This run uses the ASAP7 PDK with modified .lib files. The gates' delay, capacitance and power values were changed, so the results differ from those of the original ASAP7. The other PDK files (.lef, .gds, wire RC) are unchanged.

## src/rtl/pwm_pkg.sv

```systemverilog
// Shared definitions for the constant-on-time PWM sequencer:
// state encoding and default widths.
package pwm_pkg;

  localparam int ST_W      = 3;
  localparam int CNT_W_DEF = 16;
  localparam int DT_W_DEF  = 8;

  typedef enum logic [ST_W-1:0] {
    IDLE  = 3'd0,
    DT1   = 3'd1,
    HS_ON = 3'd2,
    DT2   = 3'd3,
    LS_ON = 3'd4,
    FAULT = 3'd5
  } pwm_state_e;

endpackage

```

## src/rtl/cot_timer.sv

```systemverilog
// Loadable down-counter shared by all timed phases of the PWM sequencer.
// A load value of 0 or 1 gives a one-cycle phase; the counter then rests
// at 1 so 'expired' stays asserted until the next load.
module cot_timer
  import pwm_pkg::*;
#(
  parameter int W = CNT_W_DEF
) (
  input  logic         clk,
  input  logic         rst,
  input  logic         load,
  input  logic [W-1:0] load_val,
  output logic         expired
);

  localparam logic [W-1:0] ONE = W'(1);

  logic [W-1:0] cnt_r;

  // Load on phase entry (zero clamped to one), then count down to one and hold.
  always_ff @(posedge clk or posedge rst) begin
    if (rst) begin
      cnt_r <= '0;
    end else if (load) begin
      cnt_r <= (load_val == '0) ? ONE : load_val;
    end else if (cnt_r > ONE) begin
      cnt_r <= cnt_r - ONE;
    end else begin
      cnt_r <= cnt_r;
    end
  end

  assign expired = (cnt_r <= ONE);

endmodule

```

## src/rtl/cot_pwm_ctrl.sv

```systemverilog
// Constant-on-time PWM sequencer for one synchronous buck half-bridge.
// Cycle: trigger -> dead time -> high side on -> dead time -> low side on
// (minimum off-time) -> re-arm. Latches external faults until cleared.
// Optional macro COT_ZCD_EN adds a zero-cross input for diode emulation.
module cot_pwm_ctrl
  import pwm_pkg::*;
#(
  parameter int CNT_W = CNT_W_DEF,
  parameter int DT_W  = DT_W_DEF,
  parameter int ST_W  = pwm_pkg::ST_W
) (
  input  logic             clk,
  input  logic             rst,
  input  logic             en,
  input  logic             set,
  input  logic [CNT_W-1:0] ton_cycles,
  input  logic [DT_W-1:0]  dt_cycles,
  input  logic [CNT_W-1:0] toff_min_cycles,
  input  logic             fault,
  input  logic             fault_clr,
`ifdef COT_ZCD_EN
  input  logic             zcd,
`endif
  output logic             hs_gate,
  output logic             ls_gate,
  output logic             cycle_done,
  output logic             fault_latched,
  output logic [ST_W-1:0]  state
);

  pwm_state_e       state_r;
  pwm_state_e       state_nxt_s;
  logic             load_s;
  logic [CNT_W-1:0] load_val_s;
  logic             tmr_expired_s;
  logic             zcd_s;
  logic             hs_gate_r;
  logic             ls_gate_r;
  logic             cycle_done_r;
  logic             fault_latched_r;

`ifdef COT_ZCD_EN
  assign zcd_s = zcd;
`else
  assign zcd_s = 1'b0;
`endif

  cot_timer #(.W(CNT_W)) u_timer (
    .clk      (clk),
    .rst      (rst),
    .load     (load_s),
    .load_val (load_val_s),
    .expired  (tmr_expired_s)
  );

  // Next-state logic; a sampled fault overrides every other transition.
  always_comb begin
    state_nxt_s = state_r;
    if (fault) begin
      state_nxt_s = FAULT;
    end else begin
      case (state_r)
        IDLE: begin
          if (en && set) state_nxt_s = DT1;
          else           state_nxt_s = IDLE;
        end
        DT1: begin
          if (tmr_expired_s) state_nxt_s = HS_ON;
          else               state_nxt_s = DT1;
        end
        HS_ON: begin
          if (tmr_expired_s) state_nxt_s = DT2;
          else               state_nxt_s = HS_ON;
        end
        DT2: begin
          if (!tmr_expired_s) state_nxt_s = DT2;
          else if (en)        state_nxt_s = LS_ON;
          else                state_nxt_s = IDLE;
        end
        LS_ON: begin
          // set is not honoured until the minimum off-time has elapsed
          if (!tmr_expired_s) state_nxt_s = LS_ON;
          else if (!en)       state_nxt_s = IDLE;
          else if (set)       state_nxt_s = DT1;
          else if (zcd_s)     state_nxt_s = IDLE;
          else                state_nxt_s = LS_ON;
        end
        FAULT: begin
          if (fault_clr) state_nxt_s = IDLE;
          else           state_nxt_s = FAULT;
        end
        // Unreachable encodings shut the bridge down.
        default: state_nxt_s = FAULT;
      endcase
    end
  end

  // Reload the shared timer on every state change with the new phase length.
  always_comb begin
    load_s     = (state_nxt_s != state_r);
    load_val_s = '0;
    case (state_nxt_s)
      DT1, DT2: load_val_s = CNT_W'(dt_cycles);
      HS_ON:    load_val_s = ton_cycles;
      LS_ON:    load_val_s = toff_min_cycles;
      default:  load_val_s = '0;
    endcase
  end

  // State register.
  always_ff @(posedge clk or posedge rst) begin
    if (rst) state_r <= IDLE;
    else     state_r <= state_nxt_s;
  end

  // Output flops decoded from the next state so they track state_r exactly.
  always_ff @(posedge clk or posedge rst) begin
    if (rst) begin
      hs_gate_r       <= 1'b0;
      ls_gate_r       <= 1'b0;
      cycle_done_r    <= 1'b0;
      fault_latched_r <= 1'b0;
    end else begin
      hs_gate_r       <= (state_nxt_s == HS_ON);
      ls_gate_r       <= (state_nxt_s == LS_ON);
      cycle_done_r    <= (state_r == HS_ON) && (state_nxt_s == DT2);
      fault_latched_r <= (state_nxt_s == FAULT);
    end
  end

  assign hs_gate       = hs_gate_r;
  assign ls_gate       = ls_gate_r;
  assign cycle_done    = cycle_done_r;
  assign fault_latched = fault_latched_r;
  assign state         = ST_W'(state_r);

endmodule

```

## config.mk

```make
export PLATFORM = asap7
export DESIGN_NAME = cot_pwm_ctrl
export DESIGN_NICKNAME = d
export VERILOG_FILES = /design/src/rtl/pwm_pkg.sv /design/src/rtl/cot_timer.sv /design/src/rtl/cot_pwm_ctrl.sv
export SDC_FILE = /design/constraint.sdc
export NUM_CORES = 1
export LEC_CHECK = 0
export ABC_AREA = 1
export BUFFER_PORTS_ARGS = -buffer_cell BUFx2_ASAP7_75t_R
export CAP_MARGIN = 25
export CORE_MARGIN = 0.75
export CORE_UTILIZATION = 30
export CORNER = TC
export CTS_BUF_LIST = BUFx2_ASAP7_75t_R
export DETAILED_ROUTE_END_ITERATION = 6
export PLACE_DENSITY = 0.51
export SLEW_MARGIN = 10
export SYNTH_ARGS = -nofsm -noshare
export SYNTH_HDL_FRONTEND = slang
export SYNTH_SLANG_ARGS = --single-unit
export TC_NLDM_LIB_FILES = /design/modified/asap7sc7p5t_AO_RVT_TT_nldm_211120.lib /design/modified/asap7sc7p5t_INVBUF_RVT_TT_nldm_220122.lib /design/modified/asap7sc7p5t_OA_RVT_TT_nldm_211120.lib /design/modified/asap7sc7p5t_SIMPLE_RVT_TT_nldm_211120.lib /design/modified/asap7sc7p5t_SEQ_RVT_TT_nldm_220123.lib
```

## constraint.sdc

```tcl
# times in ps, capacitances in fF
create_clock -name clk -period 518 [get_ports clk]
set_input_delay 155.4 -clock clk [delete_from_list [all_inputs] [get_ports clk]]
set_output_delay 155.4 -clock clk [all_outputs]
set_load 2 [all_outputs]
```

## asap7_excerpts/config.mk

```make
# Some lines of asap7/config.mk
# A value set with ?= is a default, which the design's own settings replace.
export DONT_USE_CELLS          = *x1p*_ASAP7* *xp*_ASAP7*
export DONT_USE_CELLS          += SDF* ICG*
export IO_PLACER_H             ?= M4
export IO_PLACER_V             ?= M5
export PLACE_DENSITY ?= 0.60
export MIN_ROUTING_LAYER       ?= M2
export MIN_CLK_ROUTING_LAYER   ?= M4
export MAX_ROUTING_LAYER       ?= M7
```

## asap7_excerpts/tech.lef

```lef
# Some lines of asap7/lef/asap7_tech_1x_201209.lef
LAYER M1
  TYPE ROUTING ;
  DIRECTION VERTICAL ;
  PITCH 0.036 ;
  WIDTH 0.018 ;
END M1
LAYER M2
  TYPE ROUTING ;
  DIRECTION HORIZONTAL ;
  WIDTH 0.018 ;
  PITCH 0.045 0.036 ;
END M2
LAYER M3
  TYPE ROUTING ;
  DIRECTION VERTICAL ;
  PITCH 0.036 ;
  WIDTH 0.018 ;
END M3
LAYER M4
  TYPE ROUTING ;
  DIRECTION HORIZONTAL ;
  PITCH 0.048 ;
  WIDTH 0.024 ;
END M4
LAYER M5
  TYPE ROUTING ;
  DIRECTION VERTICAL ;
  PITCH 0.048 ;
  WIDTH 0.024 ;
END M5
LAYER M6
  TYPE ROUTING ;
  DIRECTION HORIZONTAL ;
  PITCH 0.064 ;
  WIDTH 0.032 ;
END M6
LAYER M7
  TYPE ROUTING ;
  DIRECTION VERTICAL ;
  PITCH 0.064 ;
  WIDTH 0.032 ;
  TYPE ROUTING ;
  DIRECTION VERTICAL ;
END M7
# Some lines of asap7/lef/asap7sc7p5t_28_R_1x_220121a.lef
SITE asap7sc7p5t
  CLASS CORE ;
  SIZE 0.054 BY 0.270 ;
END asap7sc7p5t
```

## asap7_excerpts/setRC.tcl

```tcl
# Some lines of asap7/setRC.tcl
# Resistance in kohm and capacitance in fF, per um of wire. Final timing uses extracted values instead.
set_layer_rc -layer M2 -resistance 4.62311E-02 -capacitance 1.84542E-01
set_layer_rc -layer M3 -resistance 3.63251E-02 -capacitance 1.53955E-01
set_layer_rc -layer M4 -resistance 2.03083E-02 -capacitance 1.89434E-01
set_layer_rc -layer M5 -resistance 1.93005E-02 -capacitance 1.71593E-01
set_layer_rc -layer M6 -resistance 1.18619E-02 -capacitance 1.76146E-01
set_layer_rc -layer M7 -resistance 1.25311E-02 -capacitance 1.47030E-01
set_wire_rc -signal -resistance 3.23151E-02 -capacitance 1.73323E-01
set_wire_rc -clock -resistance 5.13971E-02 -capacitance 1.44549E-01
```

## asap7_excerpts/modified/cells.lib

```liberty
/* modified .lib (not the original values) */
/* An excerpt, not the whole library; the values are the modified ones that the flow read. Cells:
   for some kinds of gate, the type with the most instances after synthesis of the first run. Some
   cells of the worst setup path after layout of the first run are included. Delay tables are given
   for some arcs of that path, cut to the rows and columns near its slews and loads. The other
   tables are samples, cut to their first index points. Units and nominal conditions, the same in
   each file, are given once. Other cells, attributes and tables are omitted. */
/* /design/modified/asap7sc7p5t_AO_RVT_TT_nldm_211120.lib (modified) */
library (asap7sc7p5t_AO_RVT_TT_nldm_211120) {
  delay_model : table_lookup;
  capacitive_load_unit (1,ff);
  leakage_power_unit : "1pW";
  time_unit : "1ps";
  voltage_unit : "1V";
  nom_voltage : 0.7;
  lu_table_template (delay_template_7x7_x1) {
    variable_1 : input_net_transition;
    variable_2 : total_output_net_capacitance;
  }
  cell (AO21x1_ASAP7_75t_R) {
    area : 0.08748;
    leakage_power () {
      value : 157.733;
    }
    pin (Y) {
      direction : output;
      function : "(A1 * A2) + (B)";
    }
    pin (A1) {
      direction : input;
      capacitance : 0.606067;
    }
    pin (A2) {
      direction : input;
      capacitance : 0.621322;
    }
    pin (B) {
      direction : input;
      capacitance : 0.622103;
    }
  }
  cell (AOI21x1_ASAP7_75t_R) {
    area : 0.11664;
    pin (Y) {
      direction : output;
      function : "(!A1 * !B) + (!A2 * !B)";
      timing () {
        related_pin : "A1";
        timing_sense : negative_unate;
        timing_type : combinational;
        cell_fall (delay_template_7x7_x1) {
          index_1 ("20, 40");
          index_2 ("0.72, 1.44, 2.88");
          values ( \
            "11.1989, 13.5374, 17.4907", \
            "14.4904, 17.6377, 22.8013" \
          );
        }
      }
    }
    pin (A1) {
      direction : input;
      capacitance : 1.21265;
    }
    pin (A2) {
      direction : input;
      capacitance : 1.04999;
    }
    pin (B) {
      direction : input;
      capacitance : 1.23646;
    }
  }
}
/* /design/modified/asap7sc7p5t_INVBUF_RVT_TT_nldm_220122.lib (modified) */
library (asap7sc7p5t_INVBUF_RVT_TT_nldm_211120) {
  lu_table_template (delay_template_7x7_x1) {
    variable_1 : input_net_transition;
    variable_2 : total_output_net_capacitance;
  }
  cell (BUFx6f_ASAP7_75t_R) {
    area : 0.1458;
    leakage_power () {
      value : 266.027;
    }
    pin (Y) {
      direction : output;
      function : "A";
      timing () {
        related_pin : "A";
        timing_sense : positive_unate;
        timing_type : combinational;
        cell_rise (delay_template_7x7_x1) {
          index_1 ("5, 10");
          index_2 ("2.88, 5.76, 11.52");
          values ( \
            "12.4856, 14.5438, 18.1585", \
            "13.9569, 16.0109, 19.6307" \
          );
        }
      }
    }
    pin (A) {
      direction : input;
      capacitance : 1.25098;
    }
  }
  cell (INVx1_ASAP7_75t_R) {
    area : 0.04374;
    leakage_power () {
      value : 64.4601;
    }
    pin (Y) {
      direction : output;
      function : "!A";
      timing () {
        related_pin : "A";
        timing_sense : negative_unate;
        timing_type : combinational;
        cell_rise (delay_template_7x7_x1) {
          index_1 ("5, 10, 20");
          index_2 ("0.72, 1.44");
          values ( \
            "5.52572, 7.873", \
            "6.95949, 9.29272", \
            "9.27456, 12.2149" \
          );
        }
      }
    }
    pin (A) {
      direction : input;
      capacitance : 0.564134;
    }
  }
}
/* /design/modified/asap7sc7p5t_OA_RVT_TT_nldm_211120.lib (modified) */
library (asap7sc7p5t_OA_RVT_TT_nldm_211120) {
  lu_table_template (delay_template_7x7_x1) {
    variable_1 : input_net_transition;
    variable_2 : total_output_net_capacitance;
  }
  power_lut_template (power_template_7x7_x1) {
    variable_1 : input_transition_time;
    variable_2 : total_output_net_capacitance;
  }
  cell (OAI21x1_ASAP7_75t_R) {
    area : 0.11664;
    pin (Y) {
      direction : output;
      function : "(!A1 * !A2) + (!B)";
      timing () {
        related_pin : "A1";
        timing_sense : negative_unate;
        timing_type : combinational;
        cell_rise (delay_template_7x7_x1) {
          index_1 ("10, 20, 40");
          index_2 ("2.88, 5.76");
          values ( \
            "16.9474, 26.2033", \
            "19.6995, 28.9433", \
            "25.1424, 34.6131" \
          );
        }
      }
    }
    pin (A1) {
      direction : input;
      capacitance : 1.17914;
    }
    pin (A2) {
      direction : input;
      capacitance : 1.00965;
    }
    pin (B) {
      direction : input;
      capacitance : 1.32573;
    }
  }
  cell (OAI22x1_ASAP7_75t_R) {
    area : 0.1458;
    leakage_power () {
      value : 175.944;
    }
    pin (Y) {
      direction : output;
      function : "(!A1 * !A2) + (!B1 * !B2)";
      internal_power () {
        related_pin : "B2";
        when : "(!A1 * A2 * !B1)";
        rise_power (power_template_7x7_x1) {
          index_1 ("5, 10, 20");
          index_2 ("0.72, 1.44, 2.88");
          values ( \
            "0.25653, 0.25709, 0.25813", \
            "0.252469, 0.252567, 0.255365", \
            "0.249048, 0.2504, 0.252141" \
          );
        }
      }
    }
    pin (A1) {
      direction : input;
      capacitance : 1.13449;
    }
    pin (A2) {
      direction : input;
      capacitance : 1.28069;
    }
    pin (B1) {
      direction : input;
      capacitance : 1.03747;
    }
    pin (B2) {
      direction : input;
      capacitance : 1.1891;
    }
  }
}
/* /design/modified/asap7sc7p5t_SIMPLE_RVT_TT_nldm_211120.lib (modified) */
library (asap7sc7p5t_SIMPLE_RVT_TT_nldm_211120) {
  lu_table_template (delay_template_7x7_x1) {
    variable_1 : input_net_transition;
    variable_2 : total_output_net_capacitance;
  }
  power_lut_template (power_template_7x7_x1) {
    variable_1 : input_transition_time;
    variable_2 : total_output_net_capacitance;
  }
  cell (AND3x1_ASAP7_75t_R) {
    area : 0.08748;
    leakage_power () {
      value : 103.783;
    }
    pin (Y) {
      direction : output;
      function : "(A * B * C)";
      timing () {
        related_pin : "A";
        timing_sense : positive_unate;
        timing_type : combinational;
        cell_rise (delay_template_7x7_x1) {
          index_1 ("5, 10");
          index_2 ("0.72, 1.44, 2.88");
          values ( \
            "30.2264, 35.4461, 44.3728", \
            "32.0146, 37.2996, 46.1237" \
          );
        }
      }
    }
    pin (A) {
      direction : input;
      capacitance : 0.613345;
    }
    pin (B) {
      direction : input;
      capacitance : 0.575136;
    }
    pin (C) {
      direction : input;
      capacitance : 0.574382;
    }
  }
  cell (NAND2x1_ASAP7_75t_R) {
    area : 0.08748;
    leakage_power () {
      value : 91.2355;
    }
    pin (Y) {
      direction : output;
      function : "(!A) + (!B)";
    }
    pin (A) {
      direction : input;
      capacitance : 0.980281;
    }
    pin (B) {
      direction : input;
      capacitance : 0.980428;
    }
  }
  cell (NAND2x2_ASAP7_75t_R) {
    area : 0.1458;
    pin (Y) {
      direction : output;
      function : "(!A) + (!B)";
      timing () {
        related_pin : "A";
        timing_sense : negative_unate;
        timing_type : combinational;
        cell_rise (delay_template_7x7_x1) {
          index_1 ("20, 40, 80");
          index_2 ("1.44, 2.88, 5.76, 11.52, 23.04");
          values ( \
            "20.6529, 24.6708, 32.3874, 47.5827, 77.8704", \
            "27.9713, 33.3741, 42.3537, 57.7088, 87.5993", \
            "38.152, 45.7793, 57.8771, 76.9788, 107.88" \
          );
        }
      }
    }
    pin (A) {
      direction : input;
      capacitance : 1.90283;
    }
    pin (B) {
      direction : input;
      capacitance : 2.01912;
    }
  }
  cell (NOR2x1_ASAP7_75t_R) {
    area : 0.08748;
    leakage_power () {
      value : 101.758;
    }
    pin (Y) {
      direction : output;
      function : "(!A * !B)";
      timing () {
        related_pin : "A";
        timing_sense : negative_unate;
        timing_type : combinational;
        cell_rise (delay_template_7x7_x1) {
          index_1 ("20, 40, 80");
          index_2 ("0.72, 1.44, 2.88");
          values ( \
            "14.2857, 17.6984, 23.7564", \
            "17.7383, 21.8491, 28.992", \
            "22.1014, 27.5523, 36.5361" \
          );
        }
      }
      internal_power () {
        related_pin : "B";
        rise_power (power_template_7x7_x1) {
          index_1 ("5, 10");
          index_2 ("0.72, 1.44");
          values ( \
            "0.175622, 0.179064", \
            "0.170054, 0.175351" \
          );
        }
      }
    }
    pin (A) {
      direction : input;
      capacitance : 1.13154;
    }
    pin (B) {
      direction : input;
      capacitance : 1.14941;
    }
  }
  cell (NOR2x2_ASAP7_75t_R) {
    area : 0.1458;
    pin (Y) {
      direction : output;
      function : "(!A * !B)";
      timing () {
        related_pin : "B";
        timing_sense : negative_unate;
        timing_type : combinational;
        cell_rise (delay_template_7x7_x1) {
          index_1 ("10, 20, 40");
          index_2 ("1.44, 2.88");
          values ( \
            "10.4844, 13.6458", \
            "13.1739, 16.9706", \
            "16.7721, 21.7254" \
          );
        }
        cell_fall (delay_template_7x7_x1) {
          index_1 ("20, 40");
          index_2 ("5.76, 11.52");
          values ( \
            "21.2176, 31.2044", \
            "27.9234, 38.804" \
          );
        }
      }
    }
    pin (A) {
      direction : input;
      capacitance : 2.18179;
    }
    pin (B) {
      direction : input;
      capacitance : 2.31744;
    }
  }
  cell (OR3x1_ASAP7_75t_R) {
    area : 0.08748;
    leakage_power () {
      value : 69.1505;
    }
    pin (Y) {
      direction : output;
      function : "(A) + (B) + (C)";
      timing () {
        related_pin : "A";
        timing_sense : positive_unate;
        timing_type : combinational;
        cell_rise (delay_template_7x7_x1) {
          index_1 ("5, 10, 20");
          index_2 ("0.72, 1.44, 2.88");
          values ( \
            "18.7596, 23.0746, 31.2748", \
            "21.1224, 25.4292, 33.6423", \
            "25.1761, 29.4934, 37.7155" \
          );
        }
      }
    }
    pin (A) {
      direction : input;
      capacitance : 0.502783;
    }
    pin (B) {
      direction : input;
      capacitance : 0.470103;
    }
    pin (C) {
      direction : input;
      capacitance : 0.470346;
    }
  }
  cell (TIEHIx1_ASAP7_75t_R) {
    area : 0.04374;
    leakage_power () {
      value : 0.94698;
    }
    pin (H) {
      direction : output;
      function : "1";
    }
  }
  cell (XOR2x2_ASAP7_75t_R) {
    area : 0.16038;
    leakage_power () {
      value : 162.721;
    }
    pin (Y) {
      direction : output;
      function : "(A * !B) + (!A * B)";
      timing () {
        related_pin : "A";
        timing_sense : positive_unate;
        timing_type : combinational;
        when : "!B";
        cell_rise (delay_template_7x7_x1) {
          index_1 ("5, 10, 20");
          index_2 ("1.44, 2.88, 5.76");
          values ( \
            "17.9179, 20.9567, 26.1647", \
            "18.8562, 21.893, 27.1009", \
            "20.5961, 23.6186, 28.8084" \
          );
        }
      }
    }
    pin (A) {
      direction : input;
      capacitance : 1.05896;
    }
    pin (B) {
      direction : input;
      capacitance : 1.11784;
    }
  }
}
/* /design/modified/asap7sc7p5t_SEQ_RVT_TT_nldm_220123.lib (modified) */
library (asap7sc7p5t_SEQ_RVT_TT_nldm_220123) {
  lu_table_template (delay_template_7x7) {
    variable_1 : input_net_transition;
    variable_2 : total_output_net_capacitance;
  }
  power_lut_template (passive_power_template_7x1) {
    variable_1 : input_transition_time;
  }
  cell (DFFASRHQNx1_ASAP7_75t_R) {
    area : 0.37908;
    leakage_power () {
      value : 268.356;
    }
    pin (QN) {
      direction : output;
      function : "IQN";
      timing () {
        related_pin : "CLK";
        timing_sense : non_unate;
        timing_type : rising_edge;
        cell_fall (delay_template_7x7) {
          index_1 ("20, 40");
          index_2 ("2.88, 5.76");
          values ( \
            "68.6909, 81.4508", \
            "74.0752, 86.8389" \
          );
        }
      }
    }
    pin (CLK) {
      direction : input;
      capacitance : 0.402722;
      internal_power () {
        when : "(!D * !RESETN * !SETN * !QN)";
        rise_power (passive_power_template_7x1) {
          index_1 ("5, 10, 20");
          values ( \
            "0.213611, 0.211286, 0.207382" \
          );
        }
      }
    }
    pin (D) {
      direction : input;
      capacitance : 0.488661;
    }
    pin (RESETN) {
      direction : input;
      capacitance : 0.643617;
    }
    pin (SETN) {
      direction : input;
      capacitance : 0.939122;
    }
    ff (IQN,IQNN) {
      clear : "!SETN";
      clocked_on : "CLK";
      next_state : "!D";
      preset : "!RESETN";
    }
  }
}
```

(results with the modified .lib)
# ---- After elaboration in Yosys (flattened, before gate mapping)
# Cells that the tools add are included.
# W data, S select, Z words.
dict set report word_totals {
  output_inout_bits 7
  wordCells 41
  ff_bits 23
  inputBits 46
}
dict set report classes {
  order_cmp 2
  addsub 1
  reduce_logical 6
  eq_ne 11
  n_mux 15
}
# cell count
set op_table {}
lappend op_table {{$mux W16} 3}
lappend op_table {{$pmux W16 S3} 1}
lappend op_table {{$mux W3} 7}
lappend op_table {{$pmux W3 S6} 1}
lappend op_table {{$gt A16 B1 Y1 const B} 1}
lappend op_table {{$le A16 B1 Y1 const B} 1}
lappend op_table {{$logic_not A16 Y1} 1}
lappend op_table {{$sub A16 B1 Y16 const B} 1}
lappend op_table {{$eq A3 B2 Y1 const B} 4}
lappend op_table {{$eq A3 B3 Y1 const B} 4}
lappend op_table {{$eq A3 B1 Y1 const B} 2}
lappend op_table {{$logic_not A3 Y1} 1}
lappend op_table {{$ne A3 B3 Y1} 1}
lappend op_table {{$logic_and A1 B1 Y1} 2}
lappend op_table {{$mux W1} 2}
lappend op_table {{$mux W2} 1}
lappend op_table {{$reduce_bool A2 Y1} 1}
lappend op_table {{$reduce_or A2 Y1} 1}

# ---- Longest topological paths before layout
# Gate-level depths: netlist of the first run.
dict set report logic_depth {
  word_depth 11
  depth_mapped 16
  mapped_depth_nobuf 15
}

# ---- Hierarchy
# From an unflattened synthesis of the first run, not the netlist that was laid out.
dict set report hier_totals {
  cells_unflattened 279
  area_unflattened_um2 34.467
}
# module area_each_um2 cells_per_inst seq_area_each_um2 n_inst
set by_module_without_submodules {}
lappend by_module_without_submodules {cot_timer 20.995 168 6.065 1}
lappend by_module_without_submodules {cot_pwm_ctrl 13.472 111 2.654 1}

# ---- Worst setup path after synthesis of the first run
# Ideal clock, no wire load.
dict set report synth_timing {
  path_kind {input port to flip-flop}
  startpoint {in fault}
  endpoint {reg u_timer.cnt_r[0]}
  setup_time_ps 8.3
  path_slack_ps 73.3
  path_stages 14
  t_required_ps 509.7
  arrival_time_ps 436.5
  path_buffers 2
  path_cell_list {AO21x2 > AO21x1 > BUFx6f > AOI21x1 > OAI21x1 > NOR2x2 > OAI21x1 > BUFx6f > OAI22x1 > NOR2x2 > NAND3x1 > NOR2x1 > AOI21x1 > NOR2x2}
}
dict set report synth_between {
  elab_chain_len 7
  elab_cells_between_ends 12
  cone_classes {eq/ne (5); mux (4); reduce/logical (3)}
}
# element line
set synth_rtl {}
lappend synth_rtl {{start, declared} cot_pwm_ctrl.sv:19} ;# input logic fault,
lappend synth_rtl {{$mux W3 *} cot_pwm_ctrl.sv:59} ;# if (fault) begin
lappend synth_rtl {{$eq A3 B2 Y1 or $eq A3 B1 Y1 (tied branches)} cot_pwm_ctrl.sv:102} ;# case (state_nxt_s)
lappend synth_rtl {{$reduce_or A2 Y1} cot_pwm_ctrl.sv:102}
lappend synth_rtl {{$pmux W16 S3} cot_pwm_ctrl.sv:102}
lappend synth_rtl {{$logic_not A16 Y1} cot_timer.sv:25} ;# cnt_r <= (load_val == '0) ? ONE : load_val;
lappend synth_rtl {{$mux W16} cot_timer.sv:25}
lappend synth_rtl {{$mux W16} cot_timer.sv:24} ;# end else if (load) begin
lappend synth_rtl {{end signal, assigned} cot_timer.sv:25}
lappend synth_rtl {{end signal, assigned} cot_timer.sv:27} ;# cnt_r <= cnt_r - ONE;
lappend synth_rtl {{end signal, assigned} cot_timer.sv:29} ;# cnt_r <= cnt_r;
lappend synth_rtl {{end, declared} cot_timer.sv:18} ;# logic [W-1:0] cnt_r;
# Mark *: on every way between the ends. The rest lies on a longest branch, timed or not.
# A chain may end at the register's enable or synchronous reset.

# ---- Worst setup path in the final report of the first run
dict set report layout_timing {
  startpoint {reg u_timer.cnt_r[3]}
  endpoint {reg u_timer.cnt_r[0]}
}
dict set report layout_between {
  elab_chain_len 10
  elab_cells_between_ends 19
  cone_classes {order compare (2); eq/ne (5); mux (9); reduce/logical (3)}
}
# element line
set layout_rtl {}
lappend layout_rtl {{$le A16 B1 Y1} cot_timer.sv:33} ;# assign expired = (cnt_r <= ONE);
lappend layout_rtl {{$mux W3, or another cell as far along} cot_pwm_ctrl.sv:82} ;# if (!tmr_expired_s) state_nxt_s = LS_ON;
lappend layout_rtl {{$pmux W3 S6} cot_pwm_ctrl.sv:62} ;# case (state_r)
lappend layout_rtl {{$mux W3} cot_pwm_ctrl.sv:59}
lappend layout_rtl {{$eq A3 B2 Y1 or $eq A3 B1 Y1 (tied branches)} cot_pwm_ctrl.sv:102}
lappend layout_rtl {{$reduce_or A2 Y1} cot_pwm_ctrl.sv:102}
lappend layout_rtl {{$pmux W16 S3} cot_pwm_ctrl.sv:102}
lappend layout_rtl {{$logic_not A16 Y1} cot_timer.sv:25}
lappend layout_rtl {{$mux W16} cot_timer.sv:25}
lappend layout_rtl {{$mux W16} cot_timer.sv:24}
# Parallel ways exist; a longest one is shown, timed or not.

# ---- Use of the excerpt's cells after synthesis of the first run
# cell_type count total_area_um2
set synth_cells_by_type {}
lappend synth_cells_by_type {INVx1 58 2.537}
lappend synth_cells_by_type {NOR2x1 31 2.712}
lappend synth_cells_by_type {DFFASRHQNx1 23 8.719}
lappend synth_cells_by_type {NAND2x1 23 2.012}
lappend synth_cells_by_type {OAI22x1 18 2.624}
lappend synth_cells_by_type {XOR2x2 12 1.925}
lappend synth_cells_by_type {AND3x1 12 1.050}
lappend synth_cells_by_type {OAI21x1 10 1.166}
lappend synth_cells_by_type {AO21x1 10 0.875}
lappend synth_cells_by_type {NAND2x2 8 1.166}
lappend synth_cells_by_type {NOR2x2 6 0.875}
lappend synth_cells_by_type {AOI21x1 6 0.700}
lappend synth_cells_by_type {OR3x1 5 0.437}
lappend synth_cells_by_type {BUFx6f 4 0.583}
lappend synth_cells_by_type {TIEHIx1 1 0.044}
lappend synth_cells_by_type {{other types (16)} 31 3.645}
lappend synth_cells_by_type {total 258 31.070}

# ---- Slew, load and delay along the final worst setup path of the first run
# Extracted parasitics: loads include the wires, and delays are computed at the effective capacitance, not at the whole load.
dict set report layout_launch {
  path_kind {flip-flop to flip-flop}
  launch_clock_arrival_ps 41.3
}
# cell_type arc edges wire_delay_in_ps input_transition_ps fanout output_load_fF cell_delay_ps out_arrival_ps
set layout_arcs {}
lappend layout_arcs {DFFASRHQNx1 {CLK -> QN} {rise -> fall} 0.0 31.7 4 4.30 78.0 119.2}
lappend layout_arcs {NAND2x2 {A -> Y} {fall -> rise} 0.3 47.0 1 1.56 30.2 149.7}
lappend layout_arcs {NOR2x1 {B -> Y} {rise -> fall} 0.2 29.6 3 3.61 26.8 176.7}
lappend layout_arcs {NAND2x2 {A -> Y} {fall -> rise} 0.3 35.0 2 3.46 32.9 209.8}
lappend layout_arcs {NOR2x2 {B -> Y} {rise -> fall} 0.2 35.6 5 6.89 28.3 238.3}
lappend layout_arcs {OAI21x1 {A1 -> Y} {fall -> rise} 0.4 35.1 2 3.24 24.9 263.5}
lappend layout_arcs {NOR2x2 {A -> Y} {rise -> fall} 0.3 32.7 8 7.83 30.4 294.2}
lappend layout_arcs {NAND2x2 {A -> Y} {fall -> rise} 1.1 38.8 11 14.56 63.1 358.4}
lappend layout_arcs {NOR2x1 {B -> Y} {rise -> fall} 2.2 101.7 1 1.20 27.8 388.4}
lappend layout_arcs {NOR2x1 {A -> Y} {fall -> rise} 0.1 30.1 2 2.38 24.1 412.5}
lappend layout_arcs {NAND2x1 {A -> Y} {rise -> fall} 0.2 29.6 1 1.53 19.7 432.4}
lappend layout_arcs {NOR3x1 {C -> Y} {fall -> rise} 0.1 22.7 1 1.24 19.5 452.0}
lappend layout_arcs {AOI21x1 {A1 -> Y} {rise -> fall} 0.1 22.2 1 2.45 16.8 468.9}
lappend layout_arcs {NOR2x2 {B -> Y} {fall -> rise} 0.2 20.8 1 0.53 10.9 480.0}
dict set report layout_capture {
  arrival_time_ps 480.0
  t_required_ps 544.7
  path_slack_ps 64.6
}

(results with the modified .lib)
==> results of run 1 <==
[path summary, 6_finish.rpt]
kind,start,end,slack (ps),depth (start not counted)
worst max-delay path,u_timer.cnt_r[3],u_timer.cnt_r[0],65,13
worst min-delay path,u_timer.cnt_r[15],u_timer.cnt_r[15],74,2
worst max register to register,u_timer.cnt_r[3],u_timer.cnt_r[0],65,13
worst min register to register,u_timer.cnt_r[15],u_timer.cnt_r[15],74,2
max in group asynchronous,rst,u_timer.cnt_r[8],342,2
min in group asynchronous,rst,cycle_done,142,2
[flip-flops by register name, summed over array words and instances, names as in the netlist]
register / count
cycle_done: 1
fault_latched: 1
hs_gate: 1
ls_gate: 1
state: 3
u_timer.cnt_r: 16
[Yosys cell counts]
| master | count |
|---|---|
| INVx1_ASAP7_75t_R | 58 |
| AO22x1_ASAP7_75t_R | 7 |
| AND2x2_ASAP7_75t_R | 1 |
| AO221x1_ASAP7_75t_R | 1 |
| TIEHIx1_ASAP7_75t_R | 1 |
| DFFASRHQNx1_ASAP7_75t_R | 23 |
| BUFx6f_ASAP7_75t_R | 4 |
| NOR3x1_ASAP7_75t_R | 3 |
| INVx5_ASAP7_75t_R | 1 |
| AOI21x1_ASAP7_75t_R | 6 |
| AOI22x1_ASAP7_75t_R | 1 |
| AO21x2_ASAP7_75t_R | 1 |
| AND3x4_ASAP7_75t_R | 1 |
| XOR2x2_ASAP7_75t_R | 12 |
| AO21x1_ASAP7_75t_R | 10 |
| NOR2x2_ASAP7_75t_R | 6 |
| BUFx3_ASAP7_75t_R | 1 |
| AND4x1_ASAP7_75t_R | 1 |
| NAND3x1_ASAP7_75t_R | 2 |
| XNOR2x2_ASAP7_75t_R | 1 |
| OAI22x1_ASAP7_75t_R | 18 |
| AOI211x1_ASAP7_75t_R | 1 |
| BUFx4f_ASAP7_75t_R | 1 |
| NAND2x2_ASAP7_75t_R | 8 |
| INVx2_ASAP7_75t_R | 6 |
| INVx3_ASAP7_75t_R | 2 |
| OR3x1_ASAP7_75t_R | 5 |
| OAI21x1_ASAP7_75t_R | 10 |
| AND3x1_ASAP7_75t_R | 12 |
| NOR2x1_ASAP7_75t_R | 31 |
| NAND2x1_ASAP7_75t_R | 23 |
[area by class of cell]
type | count | area, µm² | share of cell area [%]
multi-input cells | 161 | 18.4 | 48.8
flip-flops and latches | 23 | 8.72 | 23.2
repair buffers | 54 | 3.97 | 10.5
inverters | 67 | 3.13 | 8.32
well taps | 74 | 2.16 | 5.73
tie cells | 23 | 1.01 | 2.67
clock buffers | 4 | 0.292 | 0.774
[where the power goes]
part	switching, µW	leakage [µW]	internal (µW)	total [µW]
Combinational	170	0.0206	106	276
Sequential	29.1	0.00340	57.3	86.4
Clock	15.5	0.000177	7.30	22.8
[metrics by stage]
step | std cells | utilization, %
finish | 406 | 37.1
global route | 406 | 37.1
CTS | 406 | 37.1
detailed placement | 402 | 36.8
global placement | 402 | 36.8
floorplan | 280 | -
[cells in the final DEF, fill, tap and decap left out]
cell,Yosys,layout
INVx1_ASAP7_75t_R,58,58
AO21x2_ASAP7_75t_R,1,1
INVx2_ASAP7_75t_R,6,6
AOI22x1_ASAP7_75t_R,1,1
INVx5_ASAP7_75t_R,1,1
AO221x1_ASAP7_75t_R,1,1
NOR2x2_ASAP7_75t_R,6,6
AND3x4_ASAP7_75t_R,1,1
DFFASRHQNx1_ASAP7_75t_R,23,23
NOR3x1_ASAP7_75t_R,3,3
OAI22x1_ASAP7_75t_R,18,18
BUFx2_ASAP7_75t_R,0,56
NAND3x1_ASAP7_75t_R,2,2
NOR2x1_ASAP7_75t_R,31,31
AND4x1_ASAP7_75t_R,1,1
INVx3_ASAP7_75t_R,2,2
AO22x1_ASAP7_75t_R,7,7
OAI21x1_ASAP7_75t_R,10,10
OR3x1_ASAP7_75t_R,5,5
AND3x1_ASAP7_75t_R,12,12
NAND2x1_ASAP7_75t_R,23,23
BUFx3_ASAP7_75t_R,1,2
XOR2x2_ASAP7_75t_R,12,12
TIEHIx1_ASAP7_75t_R,1,23
AOI21x1_ASAP7_75t_R,6,6
AND2x2_ASAP7_75t_R,1,1
AOI211x1_ASAP7_75t_R,1,1
AO21x1_ASAP7_75t_R,10,10
XNOR2x2_ASAP7_75t_R,1,1
NAND2x2_ASAP7_75t_R,8,8
[cell families after synthesis]
kind of cell    after synthesis
simple gates                 93
buf+inv                      73
compound gates               55
flops                        23
xor+xnor                     13
other cells                   1
[layer usage]
metal  global-route usage, %  wire length, µm  vias up
M7                         0                0        -
M6                         0                0        0
M5                      2.33               29        0
M4                      1.18               31       30
M3                      11.3              289       91
M2                      13.1              253     1142
M1                         -                -      933
[worst max-delay path: cells and delay by family, from the launching register on]
family / cells / cell delay, ps
and+or+nand+nor: 11 / 313
DFF: 1 / 78
AOI/OAI and AO/OA: 2 / 42
==> impl_summary.log, run 1 <==
[metrics] Max stage delay on crit path: 78 ps
[metrics] worst hold-check path type: flip-flop to flip-flop
[metrics] detailed-route vias per instance: 5.41
[metrics] initial DRC count: 28
[metrics] placement-stage worst setup slack: 38.5 ps
[metrics] final-report setup violation count: 0
[metrics] WP data required: 545 ps
[metrics] standard cell with the maximum stage delay on the critical path: DFFASRHQNx1_ASAP7_75t_R
[metrics] sum of overflow across all layers after global routing: 0
[metrics] power density over cell area: 10200 mW/mm²
[metrics] final cycle utilization of the critical path: 87.5%
[metrics] setup skew after layout: 3.02 ps
[metrics] detailed-route via count: 2196
[metrics] I/O pin total: 53
[metrics] half-perimeter wire length after detailed placement: 514 µm
[metrics] static leakage: 0.0242 µW
[metrics] peak supply drop: 2.11 mV
[metrics] effective utilization at floorplan: 30.6%
[metrics] Die X: 11.7 µm
[metrics] run status: finished, final reports clean
[metrics] core outline area: 101 µm²
[metrics] root buffer cell: BUFx2_ASAP7_75t_R
[metrics] Hold Fails Final Rpt: 0
[metrics] total of warnings raised by yosys: 1
[metrics] final net count: 379
[metrics] total of flip-flops plus latches after synthesis: 23
[metrics] hold buffer count at CTS: 0
[metrics] Std-Cell Rows: 37
[metrics] pin count of the biggest net entering global routing: 24
[metrics] final wirelength: 604 µm
[metrics] Routed WL per cell: 1.49 µm
[metrics] largest family of logic cells by synthesized area: simple AND/OR/NAND/NOR gates
[metrics] cell breakdown of the critical path: NAND2x2 > NOR2x1 > NAND2x2 > NOR2x2 > OAI21x1 > NOR2x2 > NAND2x2 > NOR2x1 > NOR2x1 > NAND2x1 > NOR3x1 > AOI21x1 > NOR2x2
[metrics] worst-path maximum fanout: 11
[metrics] post-synthesis instance area: 31.1 µm²
[metrics] GRT Total Usage: 5.72%
[metrics] main area contributors after synthesis: DFFASRHQNx1_ASAP7_75t_R (28%), NOR2x1_ASAP7_75t_R (8.7%), OAI22x1_ASAP7_75t_R (8.4%)
[metrics] number of cells produced by synthesis: 258
[metrics] power consumption: 385 µW
[metrics] endpoint type of the worst setup path: flip-flop
[metrics] count of buffers from port buffering: 52
[metrics] clock latency on the worst-skew pair: 41 ps
[metrics] wire length of the first global-routing pass: 986 µm
[metrics] portion of the post-synthesis area used by sequential elements: 28.1%
[metrics] count of instances resized after the clock tree is built: 0
[metrics] Slew Viols, Final: 0
[metrics] total clock buffers created by CTS: 3
[metrics] final sum of negative setup slack: 0 ps
[metrics] arithmetic-cell share of the synthesized area counting full adders, half adders and majority gates: 0%
[metrics] clock tree from TritonCTS: built
[metrics] Die ar.: 136 µm²
[metrics] area share of xor/xnor cells in the synthesized design: 6.71%
[metrics] fill cell total of the finished layout: 532
[metrics] # Post-CTS Setup Buffers: 0
[metrics] vertical die dimension: 11.7 µm
[metrics] DR pass1 iterations: 2
[metrics] Compound-Gate Fraction of Synth Area: 22.1%
[metrics] antenna viol nets, final: 0
[metrics] setup repair after global routing missed its margin: no
[metrics] worst max-slew margin expressed relative to the limit: 50.1%
[metrics] maximum buffer depth of the clock tree: 2
[metrics] number of max-capacitance violations reported: 0
[metrics] Antenna diodes: 0
[metrics] synthesized-area fraction occupied by and/or/nand/nor cells: 30.4%
[metrics] Critical Path Start Type: flip-flop
[metrics] signed area change from the synthesized netlist to the final layout: 21.2%
[metrics] distinct cell type count of the synthesized netlist: 31
[metrics] minimum clock period: 453 ps
[metrics] Worst EP arrival: 480 ps
[metrics] Peak Freq: 2.21 GHz
[metrics] clock tree sinks: 23
[metrics] Hold WS: 74.2 ps
[metrics] placed cell areas: 37.4 µm²
[metrics] depth of the CTS H-tree: 1
[metrics] drt drc: 0
[metrics] area of all placed cells without fillers: 37.7 µm²
[metrics] worst setup path category: flip-flop to flip-flop
[metrics] slew at the pin closest to its max-slew limit: 160 ps
[metrics] RD Place Congestion: 0.542
[metrics] fraction of final layout cells with drive strength greater than 1: 29.2%
[metrics] final setup margin: 64.6 ps
[metrics] clock-pin slew on the worst setup and hold paths: 32 ps
[metrics] cell type with the highest aggregate area in the netlist: DFFASRHQNx1_ASAP7_75t_R
[metrics] Syn Area/Cell: 0.120 µm²
[metrics] via count of the first global-routing pass: 2227
[metrics] area share of the largest cell type after synthesis: 28.1%
No activity file was read; power rests on OpenSTA's default activity.
==> inputs of run 2 (changes only) <==
--- a/config.mk
+++ b/config.mk
@@ -9,11 +9,11 @@
 export BUFFER_PORTS_ARGS = -buffer_cell BUFx2_ASAP7_75t_R
 export CAP_MARGIN = 25
 export CORE_MARGIN = 0.75
-export CORE_UTILIZATION = 30
+export CORE_UTILIZATION = 55
 export CORNER = TC
 export CTS_BUF_LIST = BUFx2_ASAP7_75t_R
 export DETAILED_ROUTE_END_ITERATION = 6
-export PLACE_DENSITY = 0.51
+export PLACE_DENSITY = 0.81
 export SLEW_MARGIN = 10
 export SYNTH_ARGS = -nofsm -noshare
 export SYNTH_HDL_FRONTEND = slang
(results with the modified .lib)
==> run 2 against run 1 <==
Sequential share of layout area grew 0.37 points. Maximum frequency down 0.40%. Routed wire length is 9.4% lower. Critical path depth unchanged.
==> impl_summary.log, run 2 (synthesis results as in run 1) <==
[metrics] GRT Total Usage: 9.14% (was 5.72%)
[metrics] fraction of final layout cells with drive strength greater than 1: 29.2% (unchanged)
[metrics] vertical die dimension: 9.02 µm (was 11.7 µm)
[metrics] RD Place Congestion: 0.561 (was 0.542)
[metrics] worst-path maximum fanout: 11 (unchanged)
[metrics] setup skew after layout: 5.89 ps (was 3.02 ps)
[metrics] hold buffer count at CTS: 0 (unchanged)
[metrics] power density over cell area: 10400 mW/mm² (was 10200 mW/mm²)
[metrics] M4 wirelength from detailed routing: 58 µm (was 31 µm)
[metrics] max reg flops: 16 (unchanged)
[metrics] Hold Fails Final Rpt: 0 (unchanged)
[metrics] NetSw: 215 µW (was 214 µW)
[metrics] worst setup path category: flip-flop to flip-flop (unchanged)
[metrics] DR pass1 iterations: 3 (was 2)
[metrics] initial DRC count: 16 (was 28)
[metrics] clock-pin slew on the worst setup and hold paths: 36 ps (was 32 ps)
[metrics] clock latency on the worst-skew pair: 43 ps (was 41 ps)
[metrics] final-report setup violation count: 0 (unchanged)
[metrics] final cycle utilization of the critical path: 87.9% (was 87.5%)
[metrics] fill cell total of the finished layout: 315 (was 532)
[metrics] routed length on M2: 206 µm (was 253 µm)
[metrics] top library cells by usage in the layout, fill and taps aside: INVx1_ASAP7_75t_R (58), BUFx2_ASAP7_75t_R (55), NOR2x1_ASAP7_75t_R (31) (was INVx1_ASAP7_75t_R (58), BUFx2_ASAP7_75t_R (56), NOR2x1_ASAP7_75t_R (31))
[metrics] HP Start: u_timer.cnt_r[15] (unchanged)
[metrics] register with the most flip-flops: u_timer.cnt_r (unchanged)
[metrics] WP data required: 546 ps (was 545 ps)
[metrics] drt drc: 0 (unchanged)
[metrics] worst reg2reg path endpoint: u_timer.cnt_r[0] (unchanged)
[metrics] Antenna diodes: 0 (unchanged)
[metrics] endpoint type of the worst setup path: flip-flop (unchanged)
[metrics] Peak Freq: 2.20 GHz (was 2.21 GHz)
[metrics] # Post-CTS Setup Buffers: 0 (unchanged)
[metrics] effective utilization at floorplan: 56.8% (was 30.6%)
[metrics] Die ar.: 81.3 µm² (was 136 µm²)
[metrics] Worst EP arrival: 483 ps (was 480 ps)
[metrics] most common cell after layout, fill and taps aside: INVx1_ASAP7_75t_R (unchanged)
[metrics] end point of the most critical hold path: u_timer.cnt_r[15] (unchanged)
[metrics] fraction of power consumed by combinational cells: 71.8% (was 71.6%)
[metrics] root buffer cell: BUFx2_ASAP7_75t_R (unchanged)
[metrics] proportion of total power due to net switching: 55.8% (was 55.6%)
[metrics] Std-Cell Rows: 27 (was 37)
[metrics] maximum buffer depth of the clock tree: 2 (unchanged)
[metrics] half-perimeter wire length after detailed placement: 475 µm (was 514 µm)
[metrics] flip-flop and latch area: 8.72 µm² (unchanged)
[metrics] final net count: 379 (unchanged)
[metrics] number of max-capacitance violations reported: 0 (unchanged)
[metrics] antenna viol nets, final: 0 (unchanged)
[metrics] Slew Viols, Final: 0 (unchanged)
[metrics] depth of the CTS H-tree: 1 (unchanged)
[metrics] wire length of the first global-routing pass: 936 µm (was 986 µm)
[metrics] total clock buffers created by CTS: 3 (unchanged)
[metrics] static leakage: 0.0242 µW (about the same)
[metrics] Hold WS: 74.0 ps (was 74.2 ps)
[metrics] count of buffers from port buffering: 52 (unchanged)
[metrics] detailed-route via count: 2275 (was 2196)
[metrics] worst max-slew margin expressed relative to the limit: 54.8% (was 50.1%)
[metrics] peak supply drop: 2.55 mV (was 2.11 mV)
[metrics] count of instances resized after the clock tree is built: 0 (unchanged)
[metrics] clock group share of total power: 5.6% (was 5.9%)
[metrics] detailed-route vias per instance: 5.89 (was 5.41)
[metrics] Reg power frac: 22.5% (was 22.4%)
[metrics] minimum clock period: 455 ps (was 453 ps)
[metrics] slew at the pin closest to its max-slew limit: 145 ps (was 160 ps)
[metrics] detailed-routed wire length on M3: 263 µm (was 289 µm)
[metrics] clock tree from TritonCTS: built (unchanged)
[metrics] I/O pin total: 53 (unchanged)
[metrics] number of cells on the worst reg-to-reg path: 13 (unchanged)
[metrics] sum of overflow across all layers after global routing: 0 (unchanged)
[metrics] via count of the first global-routing pass: 2190 (was 2227)
[metrics] number of cells traversed by the worst hold path: 2 (unchanged)
[metrics] Die X: 9.02 µm (was 11.7 µm)
[metrics] Critical Path Start Type: flip-flop (unchanged)
[metrics] pin count of the biggest net entering global routing: 24 (unchanged)
[metrics] clock tree sinks: 23 (unchanged)
[metrics] post-layout util: 67.7% (was 37.1%)
[metrics] signed area change from the synthesized netlist to the final layout: 19.3% (was 21.2%)
[metrics] final wirelength: 547 µm (was 604 µm)
[metrics] run status: finished, final reports clean (unchanged)
[metrics] core outline area: 54.7 µm² (was 101 µm²)
[metrics] origin of the critical flop-to-flop path: u_timer.cnt_r[14] (was u_timer.cnt_r[3])
[metrics] worst reg-to-reg setup slack: 63 ps (was 65 ps)
[metrics] Routed WL per cell: 1.42 µm (was 1.49 µm)
[metrics] internal power: 170 µW (was 171 µW)
[metrics] worst hold-check path type: flip-flop to flip-flop (unchanged)
[metrics] combined area of the multi-input logic cells: 18.4 µm² (unchanged)
[metrics] setup repair after global routing missed its margin: no (unchanged)
[metrics] final sum of negative setup slack: 0 ps (unchanged)
## run 2: how the worst max path moves through the flow
stage / start / endpoint / slack, ps / depth (start not counted)
after CTS: u_timer.cnt_r[14] / u_timer.cnt_r[0] / 65 / 13
after global placement: en / u_timer.cnt_r[0] / 46 / 13
after floorplan: fault / u_timer.cnt_r[0] / 73 / 14
final: u_timer.cnt_r[14] / u_timer.cnt_r[0] / 63 / 13
after global routing: u_timer.cnt_r[9] / u_timer.cnt_r[0] / 46 / 13
after detailed placement: en / u_timer.cnt_r[0] / 39 / 13
## run 2: cell type report
| class | instances | share of cell area (%) |
|---|---|---|
| clock buffer | 3 | 0.590 |
| sequential | 23 | 23.5 |
| multi-input combinational | 161 | 49.6 |
| timing repair buffer | 54 | 10.7 |
| inverter | 67 | 8.46 |
| tap | 54 | 4.25 |
| tie | 23 | 2.71 |
| clock inverter | 1 | 0.157 |
## run 2: power groups by stage
stage / logic (µW) / registers [µW] / clock network, µW
5_1_grt: 291 / 88.4 / 23.2
4_1_cts: 277 / 86.6 / 21.6
6_report: 276 / 86.6 / 21.5
2_1_floorplan: 255 / 81.0 / 0
3_5_place_dp: 276 / 88.0 / 0
3_3_place_gp: 274 / 87.1 / 0
## run 2: metrics by stage
stage                     std cells  area (µm²)  setup WS (ps)  power, µW
after floorplan                 280        32.0           73.3        336
after global placement          382        36.8           46.0        361
after detailed placement        382        36.8           39.3        364
after CTS                       386        37.1           64.8        385
after global routing            386        37.1           46.1        403
final                           386        37.1           62.8        384
## run 2: critical path, cell delays in order, from the launching register on
cell and delay [ps]:
DFFASRHQNx1_ASAP7_75t_R 87, NAND2x2_ASAP7_75t_R 34, NOR2x1_ASAP7_75t_R 21, NAND2x2_ASAP7_75t_R 28, NOR2x2_ASAP7_75t_R 28, OAI21x1_ASAP7_75t_R 25
NOR2x2_ASAP7_75t_R 31, NAND2x2_ASAP7_75t_R 63, NOR2x1_ASAP7_75t_R 27, NOR2x1_ASAP7_75t_R 23, NAND2x1_ASAP7_75t_R 19, NOR3x1_ASAP7_75t_R 20
AOI21x1_ASAP7_75t_R 17, NOR2x2_ASAP7_75t_R 11
## run 2: routing by layer
| layer | up-vias | GRT usage (%) | share of wire, % |
|---|---|---|---|
| M6 | 0 | 0 | 0 |
| M4 | 25 | 1.88 | 11 |
| M7 | - | 0 | 0 |
| M2 | 1178 | 21.6 | 38 |
| M3 | 139 | 18.0 | 48 |
| M1 | 933 | - | - |
| M5 | 0 | 2.95 | 3.3 |
